## src/rtl/route_step_sched.sv

```systemverilog
// route_step_sched: buffers 16-bit route words from the UART wrapper and issues
// their 2-bit veer steps (LSB pair first) to the navigation controller.
// A 00 step ends the route; abort flushes the queue and the in-flight word.
module route_step_sched #(
  parameter int unsigned DEPTH = 4
) (
  input  logic                   clk,
  input  logic                   rst_n,
  input  logic [15:0]            cmd,
  input  logic                   cmd_rdy,
  output logic                   clr_cmd_rdy,
  input  logic                   step_rdy,
  input  logic                   abort,
  output logic [1:0]             step,
  output logic                   step_vld,
  output logic                   route_done,
  output logic                   aborted,
  output logic                   busy,
  output logic [$clog2(DEPTH):0] fifo_cnt,
  output logic [3:0]             steps_left
);

  localparam int unsigned AW = (DEPTH > 1) ? $clog2(DEPTH) : 1;
  localparam int unsigned CW = $clog2(DEPTH) + 1;
  localparam logic [CW-1:0] FULL_CNT = CW'(DEPTH);

  typedef enum logic [1:0] {
    StIdle  = 2'd0,
    StLoad  = 2'd1,
    StIssue = 2'd2,
    StDone  = 2'd3
  } state_t;

  state_t        state;
  logic [15:0]   shifter;
  logic [15:0]   mem [DEPTH];
  logic [AW-1:0] wr_ptr;
  logic [AW-1:0] rd_ptr;
  logic          push;
  logic          pop;

  // Fullness uses the occupancy at the start of the cycle, so a pop in the
  // same cycle does not make room for a push until the next cycle.
  assign push        = cmd_rdy && (fifo_cnt < FULL_CNT) && !abort;
  assign pop         = (state == StLoad) && (fifo_cnt != '0) && !abort;
  assign clr_cmd_rdy = push;

  // Outputs decoded purely from registered state (Moore style)
  assign step_vld   = (state == StIssue) && (shifter[1:0] != 2'b00);
  assign step       = step_vld ? shifter[1:0] : 2'b00;
  assign route_done = (state == StDone);
  assign busy       = (state != StIdle);

  // Word storage; contents need no reset since occupancy gates every read
  always_ff @(posedge clk) begin
    if (push) begin
      mem[wr_ptr] <= cmd;
    end
  end

  // FIFO pointers and occupancy; abort empties the queue
  always_ff @(posedge clk or negedge rst_n) begin
    if (!rst_n) begin
      wr_ptr   <= '0;
      rd_ptr   <= '0;
      fifo_cnt <= '0;
    end else if (abort) begin
      wr_ptr   <= '0;
      rd_ptr   <= '0;
      fifo_cnt <= '0;
    end else begin
      if (push) begin
        wr_ptr <= wr_ptr + AW'(1);
      end
      if (pop) begin
        rd_ptr <= rd_ptr + AW'(1);
      end
      unique case ({push, pop})
        2'b10:   fifo_cnt <= fifo_cnt + CW'(1);
        2'b01:   fifo_cnt <= fifo_cnt - CW'(1);
        default: fifo_cnt <= fifo_cnt;
      endcase
    end
  end

  // Route FSM: load words, shift out steps on handshake, end on a 00 step
  always_ff @(posedge clk or negedge rst_n) begin
    if (!rst_n) begin
      state      <= StIdle;
      shifter    <= '0;
      steps_left <= '0;
      aborted    <= 1'b0;
    end else begin
      aborted <= abort;
      if (abort) begin
        // A step_rdy in this cycle is dropped along with the route
        state      <= StIdle;
        shifter    <= '0;
        steps_left <= '0;
      end else begin
        unique case (state)
          StIdle: begin
            if (fifo_cnt != '0) begin
              state <= StLoad;
            end
          end
          StLoad: begin
            // Route spans words; an empty queue just waits here
            if (pop) begin
              shifter    <= mem[rd_ptr];
              steps_left <= 4'd8;
              state      <= StIssue;
            end
          end
          StIssue: begin
            if (shifter[1:0] == 2'b00) begin
              // End marker: rest of this word is discarded
              state <= StDone;
            end else if (step_rdy) begin
              shifter    <= {2'b00, shifter[15:2]};
              steps_left <= steps_left - 4'd1;
              if (steps_left == 4'd1) begin
                state <= StLoad;
              end
            end
          end
          StDone: begin
            shifter    <= '0;
            steps_left <= '0;
            state      <= StIdle;
          end
          default: begin
            state <= StIdle;
          end
        endcase
      end
    end
  end

endmodule

```

## config.mk

```make
export PLATFORM = asap7
export DESIGN_NAME = route_step_sched
export DESIGN_NICKNAME = d
export VERILOG_FILES = /design/src/rtl/route_step_sched.sv
export SDC_FILE = /design/constraint.sdc
export NUM_CORES = 1
export LEC_CHECK = 0
export BUFFER_PORTS_ARGS = -buffer_cell BUFx2_ASAP7_75t_R
export CAP_MARGIN = 10
export CORE_AREA = 2 2 13.4 13.6
export CORNER = TC
export DETAILED_ROUTE_END_ITERATION = 10
export DIE_AREA = 0 0 15.4 15.6
export HOLD_SLACK_MARGIN = 6.0
export PLACE_DENSITY = 0.71
export SYNTH_ARGS = -nofsm -noshare
export SYNTH_HDL_FRONTEND = slang
export SYNTH_SLANG_ARGS = --single-unit
export TNS_END_PERCENT = 20
```

## constraint.sdc

```tcl
# times in ps, capacitances in fF
create_clock -name clk -period 495 [get_ports clk]
set_clock_uncertainty 15 [all_clocks]
set_input_delay 74.25 -clock clk [delete_from_list [all_inputs] [get_ports clk]]
set_output_delay 74.25 -clock clk [all_outputs]
set_load 3 [all_outputs]
```

## asap7_excerpts/config.mk

```make
# Some lines of asap7/config.mk
# A value set with ?= is a default, which the design's own settings replace.
export DONT_USE_CELLS          = *x1p*_ASAP7* *xp*_ASAP7*
export DONT_USE_CELLS          += SDF* ICG*
export PLACE_DENSITY ?= 0.60
export MIN_ROUTING_LAYER       ?= M2
export MIN_CLK_ROUTING_LAYER   ?= M4
export MAX_ROUTING_LAYER       ?= M7
```

## asap7_excerpts/tech.lef

```lef
# Some lines of asap7/lef/asap7_tech_1x_201209.lef
LAYER M2
  TYPE ROUTING ;
  DIRECTION HORIZONTAL ;
  WIDTH 0.018 ;
  PITCH 0.045 0.036 ;
END M2
LAYER M3
  TYPE ROUTING ;
  DIRECTION VERTICAL ;
  PITCH 0.036 ;
  WIDTH 0.018 ;
END M3
LAYER M4
  TYPE ROUTING ;
  DIRECTION HORIZONTAL ;
  PITCH 0.048 ;
  WIDTH 0.024 ;
END M4
LAYER M5
  TYPE ROUTING ;
  DIRECTION VERTICAL ;
  PITCH 0.048 ;
  WIDTH 0.024 ;
END M5
LAYER M6
  TYPE ROUTING ;
  DIRECTION HORIZONTAL ;
  PITCH 0.064 ;
  WIDTH 0.032 ;
END M6
LAYER M7
  TYPE ROUTING ;
  DIRECTION VERTICAL ;
  PITCH 0.064 ;
  WIDTH 0.032 ;
  TYPE ROUTING ;
  DIRECTION VERTICAL ;
END M7
# Some lines of asap7/lef/asap7sc7p5t_28_R_1x_220121a.lef
SITE asap7sc7p5t
  CLASS CORE ;
  SIZE 0.054 BY 0.270 ;
END asap7sc7p5t
```

## asap7_excerpts/setRC.tcl

```tcl
# Some lines of asap7/setRC.tcl
# Resistance in kohm and capacitance in fF, per um of wire. Final timing uses extracted values instead.
set_layer_rc -layer M2 -resistance 4.62311E-02 -capacitance 1.84542E-01
set_layer_rc -layer M3 -resistance 3.63251E-02 -capacitance 1.53955E-01
set_layer_rc -layer M4 -resistance 2.03083E-02 -capacitance 1.89434E-01
set_layer_rc -layer M5 -resistance 1.93005E-02 -capacitance 1.71593E-01
set_layer_rc -layer M6 -resistance 1.18619E-02 -capacitance 1.76146E-01
set_layer_rc -layer M7 -resistance 1.25311E-02 -capacitance 1.47030E-01
set_wire_rc -signal -resistance 3.23151E-02 -capacitance 1.73323E-01
set_wire_rc -clock -resistance 5.13971E-02 -capacitance 1.44549E-01
```

## asap7_excerpts/cells.lib

```liberty
/* Excerpt of the cell library that the flow read, with its values unchanged. It holds, for a
   selection of cell families, the type with the most total area after synthesis of the first run.
   Some cells of the worst setup path after synthesis of the first run are included. Delay tables
   are given for some arcs of that path, cut to the rows and columns near its slews and loads. Where
   several tables fit an arc's edges, the slowest sets its delay; tables that set no delay on this
   path are left out. Units and nominal conditions, the same in each file, are given once. Other
   cells, attributes and tables are omitted. */
/* asap7/lib/NLDM/asap7sc7p5t_INVBUF_RVT_TT_nldm_220122.lib.gz */
library (asap7sc7p5t_INVBUF_RVT_TT_nldm_211120) {
  delay_model : table_lookup;
  capacitive_load_unit (1,ff);
  leakage_power_unit : "1pW";
  time_unit : "1ps";
  voltage_unit : "1V";
  nom_temperature : 25;
  nom_voltage : 0.7;
  operating_conditions (PVT_0P7V_25C) {
    process : 1;
    temperature : 25;
    voltage : 0.7;
  }
  lu_table_template (delay_template_7x7_x1) {
    variable_1 : input_net_transition;
    variable_2 : total_output_net_capacitance;
  }
  cell (INVx1_ASAP7_75t_R) {
    area : 0.04374;
    pin (Y) {
      direction : output;
      function : "!A";
      timing () {
        related_pin : "A";
        timing_sense : negative_unate;
        timing_type : combinational;
        cell_rise (delay_template_7x7_x1) {
          index_1 ("20, 40");
          index_2 ("0.72, 1.44");
          values ( \
            "11.5932, 15.2686", \
            "15.6899, 20.6986" \
          );
        }
      }
    }
    pin (A) {
      direction : input;
      capacitance : 0.619928;
      rise_capacitance : 0.619928;
      fall_capacitance : 0.619647;
    }
  }
}
/* asap7/lib/NLDM/asap7sc7p5t_OA_RVT_TT_nldm_211120.lib.gz */
library (asap7sc7p5t_OA_RVT_TT_nldm_211120) {
  lu_table_template (delay_template_7x7_x1) {
    variable_1 : input_net_transition;
    variable_2 : total_output_net_capacitance;
  }
  cell (OA21x2_ASAP7_75t_R) {
    area : 0.10206;
    leakage_power () {
      value : 177.822;
    }
    pin (Y) {
      direction : output;
      function : "(A1 * B) + (A2 * B)";
    }
    pin (A1) {
      direction : input;
      capacitance : 0.554684;
      rise_capacitance : 0.547145;
      fall_capacitance : 0.554684;
    }
    pin (A2) {
      direction : input;
      capacitance : 0.584891;
      rise_capacitance : 0.583924;
      fall_capacitance : 0.584891;
    }
    pin (B) {
      direction : input;
      capacitance : 0.572654;
      rise_capacitance : 0.572654;
      fall_capacitance : 0.565111;
    }
  }
  cell (OA31x2_ASAP7_75t_R) {
    area : 0.2187;
    pin (Y) {
      direction : output;
      function : "(A1 * B1) + (A2 * B1) + (A3 * B1)";
      timing () {
        related_pin : "A2";
        timing_sense : positive_unate;
        timing_type : combinational;
        cell_rise (delay_template_7x7_x1) {
          index_1 ("10, 20");
          index_2 ("1.44, 2.88");
          values ( \
            "27.3955, 31.3509", \
            "30.4807, 34.4155" \
          );
        }
      }
    }
    pin (A1) {
      direction : input;
      capacitance : 0.881756;
      rise_capacitance : 0.865563;
      fall_capacitance : 0.881756;
    }
    pin (A2) {
      direction : input;
      capacitance : 0.886317;
      rise_capacitance : 0.871746;
      fall_capacitance : 0.886317;
    }
    pin (A3) {
      direction : input;
      capacitance : 1.06364;
      rise_capacitance : 1.06364;
      fall_capacitance : 1.06217;
    }
    pin (B1) {
      direction : input;
      capacitance : 0.5018;
      rise_capacitance : 0.5018;
      fall_capacitance : 0.494049;
    }
  }
}
/* asap7/lib/NLDM/asap7sc7p5t_SEQ_RVT_TT_nldm_220123.lib */
library (asap7sc7p5t_SEQ_RVT_TT_nldm_220123) {
  lu_table_template (delay_template_7x7) {
    variable_1 : input_net_transition;
    variable_2 : total_output_net_capacitance;
  }
  cell (DFFASRHQNx1_ASAP7_75t_R) {
    area : 0.37908;
    pin (QN) {
      direction : output;
      function : "IQN";
      timing () {
        related_pin : "CLK";
        timing_sense : non_unate;
        timing_type : rising_edge;
        cell_fall (delay_template_7x7) {
          index_1 ("5, 10");
          index_2 ("0.72, 1.44");
          values ( \
            "52.3163, 58.133", \
            "54.0278, 59.8579" \
          );
        }
      }
    }
    pin (CLK) {
      direction : input;
      capacitance : 0.462899;
      rise_capacitance : 0.462899;
      fall_capacitance : 0.461096;
    }
    pin (D) {
      direction : input;
      capacitance : 0.561679;
      rise_capacitance : 0.561679;
      fall_capacitance : 0.558755;
    }
    pin (RESETN) {
      direction : input;
      capacitance : 0.73979;
      rise_capacitance : 0.73979;
      fall_capacitance : 0.737324;
    }
    pin (SETN) {
      direction : input;
      capacitance : 1.07945;
      rise_capacitance : 1.07724;
      fall_capacitance : 1.07945;
    }
    ff (IQN,IQNN) {
      clear : "!SETN";
      clocked_on : "CLK";
      next_state : "!D";
      preset : "!RESETN";
    }
  }
  cell (DFFHQNx1_ASAP7_75t_R) {
    area : 0.2916;
    leakage_power () {
      value : 229.737;
    }
    pin (QN) {
      direction : output;
      function : "IQN";
    }
    pin (CLK) {
      direction : input;
      capacitance : 0.474736;
      rise_capacitance : 0.474467;
      fall_capacitance : 0.474736;
    }
    pin (D) {
      direction : input;
      capacitance : 0.558822;
      rise_capacitance : 0.558822;
      fall_capacitance : 0.555706;
    }
    ff (IQN,IQNN) {
      clocked_on : "CLK";
      next_state : "!D";
    }
  }
}
/* asap7/lib/NLDM/asap7sc7p5t_SIMPLE_RVT_TT_nldm_211120.lib.gz */
library (asap7sc7p5t_SIMPLE_RVT_TT_nldm_211120) {
  lu_table_template (delay_template_7x7_x1) {
    variable_1 : input_net_transition;
    variable_2 : total_output_net_capacitance;
  }
  cell (AND3x1_ASAP7_75t_R) {
    area : 0.08748;
    pin (Y) {
      direction : output;
      function : "(A * B * C)";
      timing () {
        related_pin : "B";
        timing_sense : positive_unate;
        timing_type : combinational;
        cell_rise (delay_template_7x7_x1) {
          index_1 ("10, 20");
          index_2 ("0.72, 1.44");
          values ( \
            "24.1001, 27.8392", \
            "26.3619, 30.0796" \
          );
        }
      }
    }
    pin (A) {
      direction : input;
      capacitance : 0.589755;
      rise_capacitance : 0.589102;
      fall_capacitance : 0.589755;
    }
    pin (B) {
      direction : input;
      capacitance : 0.553015;
      rise_capacitance : 0.553015;
      fall_capacitance : 0.541101;
    }
    pin (C) {
      direction : input;
      capacitance : 0.55229;
      rise_capacitance : 0.55229;
      fall_capacitance : 0.539277;
    }
  }
  cell (FAx1_ASAP7_75t_R) {
    area : 0.20412;
    pin (CON) {
      direction : output;
      function : "(!A * !B) + (!A * !CI) + (!B * !CI)";
      timing () {
        related_pin : "CI";
        timing_sense : negative_unate;
        timing_type : combinational;
        when : "(A * !B)";
        cell_fall (delay_template_7x7_x1) {
          index_1 ("20, 40");
          index_2 ("0.72, 1.44");
          values ( \
            "18.8853, 23.1991", \
            "24.4416, 29.6789" \
          );
        }
      }
    }
    pin (SN) {
      direction : output;
      function : "(A * B * !CI) + (A * !B * CI) + (!A * B * CI) + (!A * !B * !CI)";
    }
    pin (A) {
      direction : input;
      capacitance : 1.82696;
      rise_capacitance : 1.82329;
      fall_capacitance : 1.82696;
    }
    pin (B) {
      direction : input;
      capacitance : 1.99671;
      rise_capacitance : 1.99586;
      fall_capacitance : 1.99671;
    }
    pin (CI) {
      direction : input;
      capacitance : 1.49446;
      rise_capacitance : 1.4923;
      fall_capacitance : 1.49446;
    }
  }
  cell (NAND2x1_ASAP7_75t_R) {
    area : 0.08748;
    leakage_power () {
      value : 91.2355;
    }
    pin (Y) {
      direction : output;
      function : "(!A) + (!B)";
    }
    pin (A) {
      direction : input;
      capacitance : 0.990183;
      rise_capacitance : 0.990183;
      fall_capacitance : 0.953971;
    }
    pin (B) {
      direction : input;
      capacitance : 0.990331;
      rise_capacitance : 0.988843;
      fall_capacitance : 0.990331;
    }
  }
  cell (NOR2x1_ASAP7_75t_R) {
    area : 0.08748;
    leakage_power () {
      value : 82.0628;
    }
    pin (Y) {
      direction : output;
      function : "(!A * !B)";
    }
    pin (A) {
      direction : input;
      capacitance : 1.00136;
      rise_capacitance : 0.963743;
      fall_capacitance : 1.00136;
    }
    pin (B) {
      direction : input;
      capacitance : 1.01718;
      rise_capacitance : 1.01718;
      fall_capacitance : 1.01471;
    }
  }
}
```

# The excerpt's cells in the synthesized netlist of the first run
synth_cell_usage:
  columns: ["cell", "n", "total_area_um2"]
  rows:
  - ["DFFHQNx1", 64, 18.662]
  - ["DFFASRHQNx1", 30, 11.372]
  - ["NAND2x1", 88, 7.698]
  - ["OA21x2", 69, 7.042]
  - ["NOR2x1", 33, 2.887]
  - ["INVx1", 63, 2.756]
  - ["OA31x2", 6, 1.312]
  - ["AND3x1", 8, 0.700]
  - ["FAx1", 1, 0.204]
  - ["types not in the excerpt (26)", 143, 16.315]
  - ["all cells", 505, 68.949]

# Slew, load and delay along the worst setup path after synthesis of the first run
# OpenSTA, ideal clock, no wires.
synth_path_start:
  kind: "reg2reg"
  launch_clock_arrival_ps: 0.0
synth_arcs:
  columns: ["cell", "pins", "edges", "input_slew_ps", "load_cap_fF", "cell_delay_ps", "t_out_ps"]
  rows:
  - ["DFFASRHQNx1", "CLK -> QN", "rise -> fall", 0.0, 1.20, 54.5, 54.5]
  - ["BUFx6f", "A -> Y", "fall -> fall", 25.6, 6.98, 26.0, 80.5]
  - ["NAND2x1", "A -> Y", "fall -> rise", 13.0, 3.58, 24.8, 105.3]
  - ["AND5x2", "E -> Y", "rise -> rise", 38.4, 4.80, 53.3, 158.6]
  - ["FAx1", "CI -> CON", "rise -> fall", 31.1, 1.16, 24.9, 183.5]
  - ["INVx1", "A -> Y", "fall -> rise", 36.9, 1.10, 17.6, 201.1]
  - ["AND3x1", "B -> Y", "rise -> rise", 19.8, 0.87, 27.1, 228.2]
  - ["OA31x2", "A2 -> Y", "rise -> rise", 14.2, 0.56, 26.3, 254.5]
synth_path_end:
  arrival_time_ps: 254.5
  required_time_ps: 461.0
  slack_ps: 206.5

==> summary.txt, run 1 <==
CTS
  – Post-CTS sizing: 0
  – Clk sinks: 94
  – Cts hold-fix bufs: 0
  – Post-CTS setup buffer count: 0
  – Clk root buf: BUFx4
  – Clock transition at path regs: 26 ps
  – CTS max path bufs: 2
  – H-tree levels: 3
  – Worst-Skew Late Latency: 65 ps
  – CTS tree: built
  – Cts bufs inserted: 9

Power and ir drop
  – Sw Share: 31.8%
  – Worst IR drop on VDD: 0.00357 V
  – Tot Pwr: 0.722 mW
  – Cell Int Power: 0.492 mW
  – Flop pwr share: 50.6%
  – Clock group share of total power: 16.3%
  – Static Leak: 55.7 nW
  – Gate power share: 33.0%
  – Pwr dens: 9840 mW/mm2
  – Switching power: 0.230 mW

Timing
  – Fin worst setup slack: 108 ps
  – Final period utilization: 78.3%
  – Min Tclk post-route: 387 ps
  – Slew margin rel.: 46.8%
  – Unrepaired setup endpoints after global routing: no
  – Slew at the pin closest to its max-slew limit: 170 ps
  – Fin. Hold Viols: 0
  – Final setup fails: 0
  – Max Slew Vio Count: 0
  – Setup TNS: 0 ps
  – Fmax achieved: 2580 MHz

Floorplan
  – Die Footprint: 240 um2
  – Die outline width: 15.4 um
  – Die Ht: 15.6 um
  – Core box area: 129 um2
  – Row Count: 42
  – Starting density of the core: 53.6%
  – IO Count: 35

Synth
  – Seq cells post-synth: 94
  – Leading area contributor after synthesis: DFFHQNx1
  – XOR/XNOR Fraction of Synth Area: 0.465%
  – Sequential area share after synthesis: 43.6%
  – Top post-synthesis cells by area: DFFHQNx1 (27%), DFFASRHQNx1 (16%), NAND2x1 (11%), OA21x2 (10%), OA211x2 (5.8%)
  – Synth Warn #: 1
  – Synth cell count leaders: NAND2x1 (88), OA21x2 (69), DFFHQNx1 (64)
  – Largest family of logic cells by synthesized area: compound AO/OA/AOI/OAI gates
  – Most numerous cell in the Yosys netlist: NAND2x1
  – Fraction of the mapped netlist area in simple logic gates: 21.1%
  – Synthesized netlist cell count: 505
  – Ys flop type: DFFHQNx1
  – Avg Cell Area, Syn: 0.137 um2
  – Complex-gate fraction of the synthesized area: 25.2%
  – Distinct cells, synth: 35
  – Ys async rst share: 31.9%
  – Netlist Area Pre-Place: 68.9 um2
  – Share of the synthesized area in the top cell type: 27.1%
  – Post-synthesis adder-cell area fraction: 0.296%

Detailed routing
  – Via count: 4365
  – Initial DRC count: 191
  – Vias/cell: 6.83
  – Routed length per instance: 1.83 um
  – Drt total wl: 1170 um
  – Routed Antenna Nets: 0
  – Post-route DRC: 0
  – Pre-antenna DRT Iters: 3

Cells and area
  – Diode count: 0
  – Nets: 572
  – Area Growth Syn to Fin: 6.39%
  – Share of layout cells above drive strength 1: 32.8%

Placed design
  – Pre-CTS WS: 110 ps
  – Hpwl dp: 778 um
  – Number of port buffers: 34
  – Placer Congestion: 0.541

Critical path
  – Setup Crit Path Kind: flip-flop to primary output
  – Worst EP required: 406 ps
  – CP endpoint kind: primary output
  – Arr. time, crit path: 298 ps
  – Crit-path max FO: 9
  – CP startpoint kind: flip-flop

Global routing
  – First-pass GRT wire length: 1940 um
  – Global route total overflow: 0
  – Gr usage total: 6.07%
  – Largest net degree at the start of global routing: 41
  – Vias in the first global route: 4009

Min path
  – Hold Path Class: input port to async pin

Flow run
  – Max-Cap Viols: 0

Run status
  – Status: finished clean
[cell type report]
type	instances	area, um2
flip-flops and latches	94	30.0
fillers	701	55.2
tie cells	30	1.31
clock inverters	2	0.117
repair buffers	38	2.81
clock buffers	14	1.36
well taps	84	2.45
inverters	64	2.83
multi-input cells	313	32.4
[placed cells by master (no fill, tap or decap), types with 7 or more instances in the layout]
| cell type | synthesis | final |
|---|---|---|
| OA21x2 | 69 | 69 |
| TIEHIx1 | 1 | 30 |
| AO21x1 | 21 | 21 |
| AND2x2 | 7 | 7 |
| OA211x2 | 34 | 34 |
| INVx1 | 63 | 64 |
| AO221x1 | 13 | 13 |
| NAND2x1 | 88 | 88 |
| NOR2x1 | 33 | 33 |
| DFFASRHQNx1 | 30 | 30 |
| AND3x1 | 8 | 8 |
| BUFx2 | 9 | 38 |
| DFFHQNx1 | 64 | 64 |
| BUFx4 | 0 | 10 |
[worst max-delay path, stage by stage, from the launching register on]
cell and delay, ps:
DFFASRHQNx1 97, INVx1 54, AND3x1 37, OR2x2 21
BUFx2 22
[state kept, by name (all words and copies together) (netlist names)]
name,cells
wr_ptr,2
rd_ptr,2
aborted,1
mem,64
steps_left,4
fifo_cnt,3
state,2
shifter,16
[path summary, 6_finish.rpt]
check / startpoint / endpoint / slack, ps / depth (start not counted)
max in group asynchronous: rst_n / shifter[6] / 422 / 1
min reg2reg: mem[3][3] / mem[3][3] / 50 / 2
max: state[1] / step_vld / 108 / 4
min in group clk: cmd[13] / mem[0][13] / 18 / 2
min: rst_n / aborted / 11 / 1
max reg2reg: state[0] / fifo_cnt[2] / 158 / 4
[logic make-up after synthesis]
family / count (synthesis)
compound gates: 152
xor+xnor: 2
fa+ha+maj: 1
buf+inv: 97
flops: 94
other cells: 1
simple gates: 158
[power by group through the flow]
stage | Sequential [mW] | Clock (mW) | Combinational [mW]
5_1_grt | 0.370 | 0.127 | 0.251
6_report | 0.365 | 0.118 | 0.238
3_5_place_dp | 0.374 | 0 | 0.237
4_1_cts | 0.366 | 0.119 | 0.238
3_3_place_gp | 0.374 | 0 | 0.235
2_1_floorplan | 0.364 | 0 | 0.226
[metrics by stage]
step	cell area [um2]	hold WS, ps	util (%)	std cells
6_report	73.4	11.5	57.0	639
3_5_place_dp	71.8	50.2	55.8	622
3_3_place_gp	71.8	50.5	55.8	622
4_1_cts	73.3	6.54	57.0	638
2_1_floorplan	70.2	38.1	-	534
5_1_grt	73.4	8.75	57.0	639
[per-layer routing]
metal  vias up  wire length [um]  global-route usage, %
M6           0                 0                      0
M2        2388               486                   14.0
M5           0                35                   2.07
M3         201               564                   11.9
M7           -                 0                      0
M1        1745                 -                      -
M4          31                83                   1.56
No activity file was read; power rests on OpenSTA's default activity.
==> inputs of run 2 (changes only) <==
==> constraint.sdc (replaced) <==
# times in ps, capacitances in fF
create_clock -name clk -period 380 [get_ports clk]
set_clock_uncertainty 15 [all_clocks]
set_input_delay 57 -clock clk [delete_from_list [all_inputs] [get_ports clk]]
set_output_delay 57 -clock clk [all_outputs]
set_load 3 [all_outputs]
==> run 2 against run 1 <==
Effect of this change: total power is 33% higher; critical endpoint unchanged; routed wire length increased by 2.7%; critical path depth unchanged; largest power group unchanged; critical path type unchanged; largest cell class unchanged; setup slack lost 67 ps; combinational power grew 36%.
==> summary.txt, run 2 (same netlist as run 1, synthesis figures left out) <==
Timing
  – Slew at the pin closest to its max-slew limit: 159 ps (-11.7 ps)
  – Max Slew Vio Count: 0 (unchanged)
  – Fmax achieved: 2940 MHz
  – Slew margin rel.: 50.4% (+3.7 points)
  – Unrepaired setup endpoints after global routing: no
  – Min Tclk post-route: 340 ps
  – Final period utilization: 89.4%
  – Final setup fails: 0 (unchanged)
  – Fin. Hold Viols: 0 (unchanged)
  – WHS: 7.42 ps (-4.04 ps)
  – Setup TNS: 0 ps (unchanged)

Detailed routing
  – Pre-antenna DRT Iters: 3 (unchanged)
  – Routed Antenna Nets: 0 (unchanged)
  – Initial DRC count: 139 (-27%)
  – Post-route DRC: 0 (unchanged)
  – WL M3: 582 um (+3.2%)
  – M2 WL: 493 um (+1.4%)
  – Via count: 4544 (+4.1%)
  – M4 WL: 93 um (+12%)
  – Drt total wl: 1200 um (+2.7%)
  – Vias/cell: 6.78 (-0.72%)
  – Routed length per instance: 1.79 um (-2.1%)

Cells and area
  – Diode count: 0 (unchanged)
  – Fin area: 76.1 um2 (+3.7%)
  – Final core utilization: 59.2% (+2.1 points)
  – Biggest regs: mem (64), shifter (16), steps_left (4)
  – Fill cells: 704 (+0.43%)
  – Most common cell after layout, fill and taps aside: NAND2x1
  – Largest reg by FF count: mem
  – Number of flip-flops in the largest register: 64 (unchanged)
  – Share of layout cells above drive strength 1: 36.5% (+3.7 points)
  – Most frequent cells in the layout: NAND2x1 (88), OA21x2 (69), DFFHQNx1 (64)
  – Nets: 603 (+5.4%)
  – Area Growth Syn to Fin: 10.3%

CTS
  – Post-CTS sizing: 0 (unchanged)
  – CTS max path bufs: 2 (unchanged)
  – Clock transition at path regs: 28 ps (+2 ps)
  – Cts bufs inserted: 9 (unchanged)
  – Clk sinks: 94 (unchanged)
  – CTS tree: built
  – Clk root buf: BUFx4
  – Worst-Skew Late Latency: 66 ps (about the same)
  – H-tree levels: 3 (unchanged)

Global routing
  – Gr usage total: 6.07% (about the same)
  – First-pass GRT wire length: 1930 um (-0.41%)
  – Global route total overflow: 0 (unchanged)
  – Vias in the first global route: 4040 (+0.77%)
  – Largest net degree at the start of global routing: 47 (+15%)

Critical path
  – Crit-path max FO: 8 (-1)
  – Arr. time, crit path: 268 ps (-30 ps)
  – Worst R2R End: shifter[4]
  – Worst reg-to-reg path cell count: 5 (+1)
  – Flop-to-flop setup slack: 66 ps (-93 ps)
  – CP startpoint kind: flip-flop
  – R2R Path Start: state[0]
  – Setup Crit Path Kind: flip-flop to primary output
  – Worst EP required: 308 ps (-98 ps)
  – CP endpoint kind: primary output

Placed design
  – Post-DP Area: 72.6 um2 (+1.1%)
  – Placer Congestion: 0.529 (-2.2%)
  – Hpwl dp: 783 um (+0.59%)
  – Number of port buffers: 34 (unchanged)

Power and ir drop
  – Static Leak: 59.9 nW (+7.5%)
  – Worst IR drop on VDD: 0.00408 V (+14%)
  – Clock group share of total power: 17.0% (+0.7 points)
  – Sw Share: 31.7% (-0.18 points)
  – Switching power: 0.304 mW (+32%)
  – Gate power share: 33.6% (+0.6 points)
  – Pwr dens: 12600 mW/mm2 (+28%)
  – Cell Int Power: 0.657 mW (+34%)
  – Flop pwr share: 49.4% (-1.2 points)

Floorplan
  – Die outline width: 15.4 um (unchanged)
  – Die Ht: 15.6 um (unchanged)
  – Starting density of the core: 53.6% (unchanged)
  – Die Footprint: 240 um2 (unchanged)
  – Row Count: 42 (unchanged)
  – IO Count: 35 (unchanged)
  – Core box area: 129 um2 (unchanged)

Run status
  – Status: finished clean

Flow run
  – Max-Cap Viols: 0 (unchanged)

Min path
  – Hold Path Class: input port to async pin
==> run 2: cell types whose count changed in the layout (fill, tap and decap cells not counted) <==
cell    delta
BUFx2     +18
BUFx3     +11
BUFx6f     +2
BUFx10     +1
BUFx4      -1
INVx1      -1
INVx5      +1
==> run 2: per-stage QoR <==
stage / instances / power (mW) / setup WS [ps]
3_3_place_gp: 630 / 0.795 / 62.7
5_1_grt: 670 / 0.995 / 30.2
3_5_place_dp: 630 / 0.799 / 56.5
4_1_cts: 665 / 0.959 / 8.39
6_report: 670 / 0.961 / 40.3
2_1_floorplan: 534 / 0.768 / 91.5
==> run 2: worst max-delay path by stage <==
stage / from / endpoint / slack (ps) / cells past startpoint
6_report: state[1] / step_vld / 40 / 4
2_1_floorplan: fifo_cnt[2] / fifo_cnt[2] / 92 / 7
5_1_grt: state[1] / step_vld / 30 / 4
4_1_cts: state[1] / step_vld / 8 / 4
3_3_place_gp: abort / fifo_cnt[2] / 63 / 7
3_5_place_dp: abort / fifo_cnt[2] / 56 / 7
==> run 2: final cells by class <==
class                   count  area, um2  area share (%)
clock inverters             2      0.175           0.230
well taps                  84       2.45            3.22
multi-input cells         313       32.4            42.6
inverters                  64       2.83            3.72
repair buffers             69       5.38            7.07
tie cells                  30       1.31            1.72
flip-flops and latches     94       30.0            39.5
clock buffers              14       1.46            1.92
==> run 2: worst max-delay path, cell delays in order, from the launching register on <==
cell	delay, ps
DFFASRHQNx1	81
INVx1	43
AND3x1	36
OR2x2	21
BUFx2	22
==> run 2: power groups by stage <==
stage | sequential, mW | combinational [mW] | clock, mW
after floorplan | 0.474 | 0.294 | 0
after global placement | 0.486 | 0.309 | 0
after detailed placement | 0.487 | 0.312 | 0
after CTS | 0.476 | 0.317 | 0.166
after global routing | 0.480 | 0.340 | 0.175
final | 0.475 | 0.323 | 0.163
==> run 2: per-layer routing <==
metal	vias to the layer above	track usage, %	share of wire (%)
M5	0	1.60	2.6
M2	2495	13.7	41
M4	29	2.28	7.8
M6	0	0	0
M7	-	0	0
M1	1807	-	-
M3	213	12.0	49
==> run 2: repair_timing <==
action / 4_1_cts / 5_1_grt
hold buffers: 19 / 0
endpoints found under the hold margin: 96 / 0
setup buffers: 0 / 5
setup endpoints to repair: 0 / 1
==> inputs of run 3 (changes only) <==
--- a/config.mk
+++ b/config.mk
@@ -11,6 +11,7 @@
 export CORNER = TC
 export DETAILED_ROUTE_END_ITERATION = 10
 export DIE_AREA = 0 0 15.4 15.6
+export GPL_TIMING_DRIVEN = 0
 export HOLD_SLACK_MARGIN = 6.0
 export PLACE_DENSITY = 0.71
 export SYNTH_ARGS = -nofsm -noshare
==> run 3 against run 2 <==
Effect of this change: sequential share of layout area fell by 1.0 points; die area stayed put; largest cell class unchanged; sequential power decreased by 1%; largest power group unchanged; total power is 0.37% higher; cell area rose by 2.6%; global-route usage rose by 1.1 points; hold slack better by 2.9 ps; first-iteration DRC count is 38% lower; final cell count is 2.4% higher; sequential cell count did not move; critical endpoint unchanged; utilization is 1.5 points higher.
==> summary.txt, run 3 (same netlist as run 1, synthesis figures left out) <==
Power and ir drop
  – Worst IR drop on VDD: 0.00423 V (+3.7%)
  – Static Leak: 64.5 nW (+7.6%)
  – Pwr dens: 12400 mW/mm2 (-2.2%)
  – Tot Pwr: 0.965 mW (+0.37%)

Cells and area
  – Fill cells: 718 (+2.0%)
  – Final core utilization: 60.7% (+1.5 points)
  – Number of flip-flops in the largest register: 64 (unchanged)
  – Most common cell after layout, fill and taps aside: NAND2x1
  – Most frequent cells in the layout: NAND2x1 (88), OA21x2 (69), BUFx2 (64), DFFHQNx1 (64), INVx1 (63)
  – Area Growth Syn to Fin: 13.2%
  – Biggest regs: mem (64), shifter (16), steps_left (4)
  – Largest reg by FF count: mem
  – Fin area: 78.0 um2 (+2.6%)
  – Post-Layout Cell Count: 686 (+2.4%)
  – Diode count: 0 (unchanged)
  – Share of layout cells above drive strength 1: 38.2% (+1.7 points)
  – Nets: 620 (+2.8%)

Placed design
  – Hpwl dp: 983 um (+26%)
  – Number of port buffers: 34 (unchanged)
  – Post-DP Area: 75.1 um2 (+3.5%)
  – Post-Place Cells: 652 (+3.5%)
  – Placer Congestion: 0.554 (+4.6%)
  – Pre-CTS WS: 81.6 ps (+25.1 ps)

Detailed routing
  – Vias/cell: 6.89 (+1.6%)
  – M4 WL: 94 um (+1.1%)
  – Initial DRC count: 86 (-38%)
  – Via count: 4725 (+4.0%)
  – Pre-antenna DRT Iters: 2 (-1)
  – Routed Antenna Nets: 0 (unchanged)
  – Routed length per instance: 2.03 um (+13%)
  – M2 WL: 560 um (+14%)
  – Drt total wl: 1390 um (+16%)
  – Post-route DRC: 0 (unchanged)
  – WL M3: 695 um (+19%)

Timing
  – Min Tclk post-route: 342 ps (+2.60 ps)
  – Slew margin rel.: 58.3% (+7.9 points)
  – Setup TNS: 0 ps (unchanged)
  – Max Slew Vio Count: 0 (unchanged)
  – Unrepaired setup endpoints after global routing: no
  – Fin worst setup slack: 37.7 ps (-2.60 ps)
  – Fmax achieved: 2920 MHz (-0.76%)
  – Final period utilization: 90.1% (+0.69 points)
  – WHS: 10.4 ps (+2.94 ps)
  – Fin. Hold Viols: 0 (unchanged)
  – Slew at the pin closest to its max-slew limit: 134 ps (-25.1 ps)
  – Final setup fails: 0 (unchanged)

Critical path
  – Crit-path slowest cell: DFFASRHQNx1
  – Worst R2R End: fifo_cnt[2]
  – CP startpoint kind: flip-flop
  – Critical path depth in cells: 5 (+1)
  – Worst Setup EP: step_vld
  – Worst EP required: 308 ps (about the same)
  – CP bufs+invs: 3 (+1)
  – Arr. time, crit path: 270 ps (+3 ps)
  – Setup Crit Path Kind: flip-flop to primary output
  – Crit-path max cell delay: 59 ps (-22 ps)
  – Flop-to-flop setup slack: 79 ps (+14 ps)
  – CP delay by family, top: buffers and inverters
  – Crit-path max FO: 9 (+1)
  – Source of the critical timing path: state[1]
  – Crit-path cells: BUFx3 > INVx1 > AND3x1 > OR2x2 > BUFx2
  – Worst reg-to-reg path cell count: 7 (+2)
  – R2R Path Start: fifo_cnt[2]
  – CP endpoint kind: primary output

Global routing
  – Gr usage total: 7.17% (+1.1 points)
  – Largest net degree at the start of global routing: 31 (-34%)
  – Global route total overflow: 0 (unchanged)
  – Vias in the first global route: 4366 (+8.1%)
  – First-pass GRT wire length: 2210 um (+15%)

Floorplan
  – Row Count: 42 (unchanged)
  – Core box area: 129 um2 (unchanged)
  – Die Ht: 15.6 um (unchanged)
  – IO Count: 35 (unchanged)
  – Starting density of the core: 53.6% (unchanged)
  – Die Footprint: 240 um2 (unchanged)
  – Die outline width: 15.4 um (unchanged)

CTS
  – CTS max path bufs: 2 (unchanged)
  – Clk sinks: 94 (unchanged)
  – Post-CTS setup buffer count: 0 (unchanged)
  – Clock transition at path regs: 26 ps (-2 ps)
  – Cts bufs inserted: 9 (unchanged)
  – Post-CTS sizing: 0 (unchanged)
  – Clk root buf: BUFx4
  – CTS tree: built
  – Worst-Skew Late Latency: 66 ps (about the same)
  – H-tree levels: 3 (unchanged)
  – Cts hold-fix bufs: 19 (unchanged)

Flow run
  – Max-Cap Viols: 0 (unchanged)

Min path
  – Hold Path Class: input port to async pin

Run status
  – Status: finished clean
-- run 3: worst min path at each step --
stage                           from          to  slack, ps  cells after the start
final                          rst_n     aborted         10                      2
after global routing           abort     aborted          6                      3
after CTS                      abort     aborted          9                      3
after detailed placement  mem[2][12]  mem[2][12]         50                      2
after global placement         abort     aborted         50                      1
after floorplan                rst_n     aborted         21                      0
-- run 3: where the power goes --
part           switching, mW  internal (mW)
Combinational          0.146          0.191
Clock                 0.0956         0.0627
Sequential            0.0659          0.403
-- run 3: layer usage --
layer / vias up / track usage [%] / share of wire, %
M1: 1840 / - / -
M2: 2618 / 15.9 / 40
M3: 230 / 14.8 / 50
M4: 37 / 1.59 / 6.7
M5: 0 / 2.42 / 3.1
M6: 0 / 0 / 0
M7: - / 0 / 0
-- run 3: area by class of cell --
type	instances	area, um2	area share (%)
Inverter	64	2.83	3.62
Clock buffer	12	1.27	1.63
Sequential cell	94	30.0	38.5
Multi-Input combinational cell	313	32.4	41.6
Buffer	33	3.60	4.61
Tap cell	84	2.45	3.14
Tie cell	30	1.31	1.68
Clock inverter	3	0.248	0.318
Timing Repair Buffer	53	3.86	4.95
-- run 3: worst reg2reg max path, stage delays in order, from the launching register on --
cell and delay, ps:
DFFASRHQNx1 64, BUFx6f 27, NAND2x1 28, AND5x2 55, FAx1 27, INVx1 17
AND3x1 27, OA31x2 27
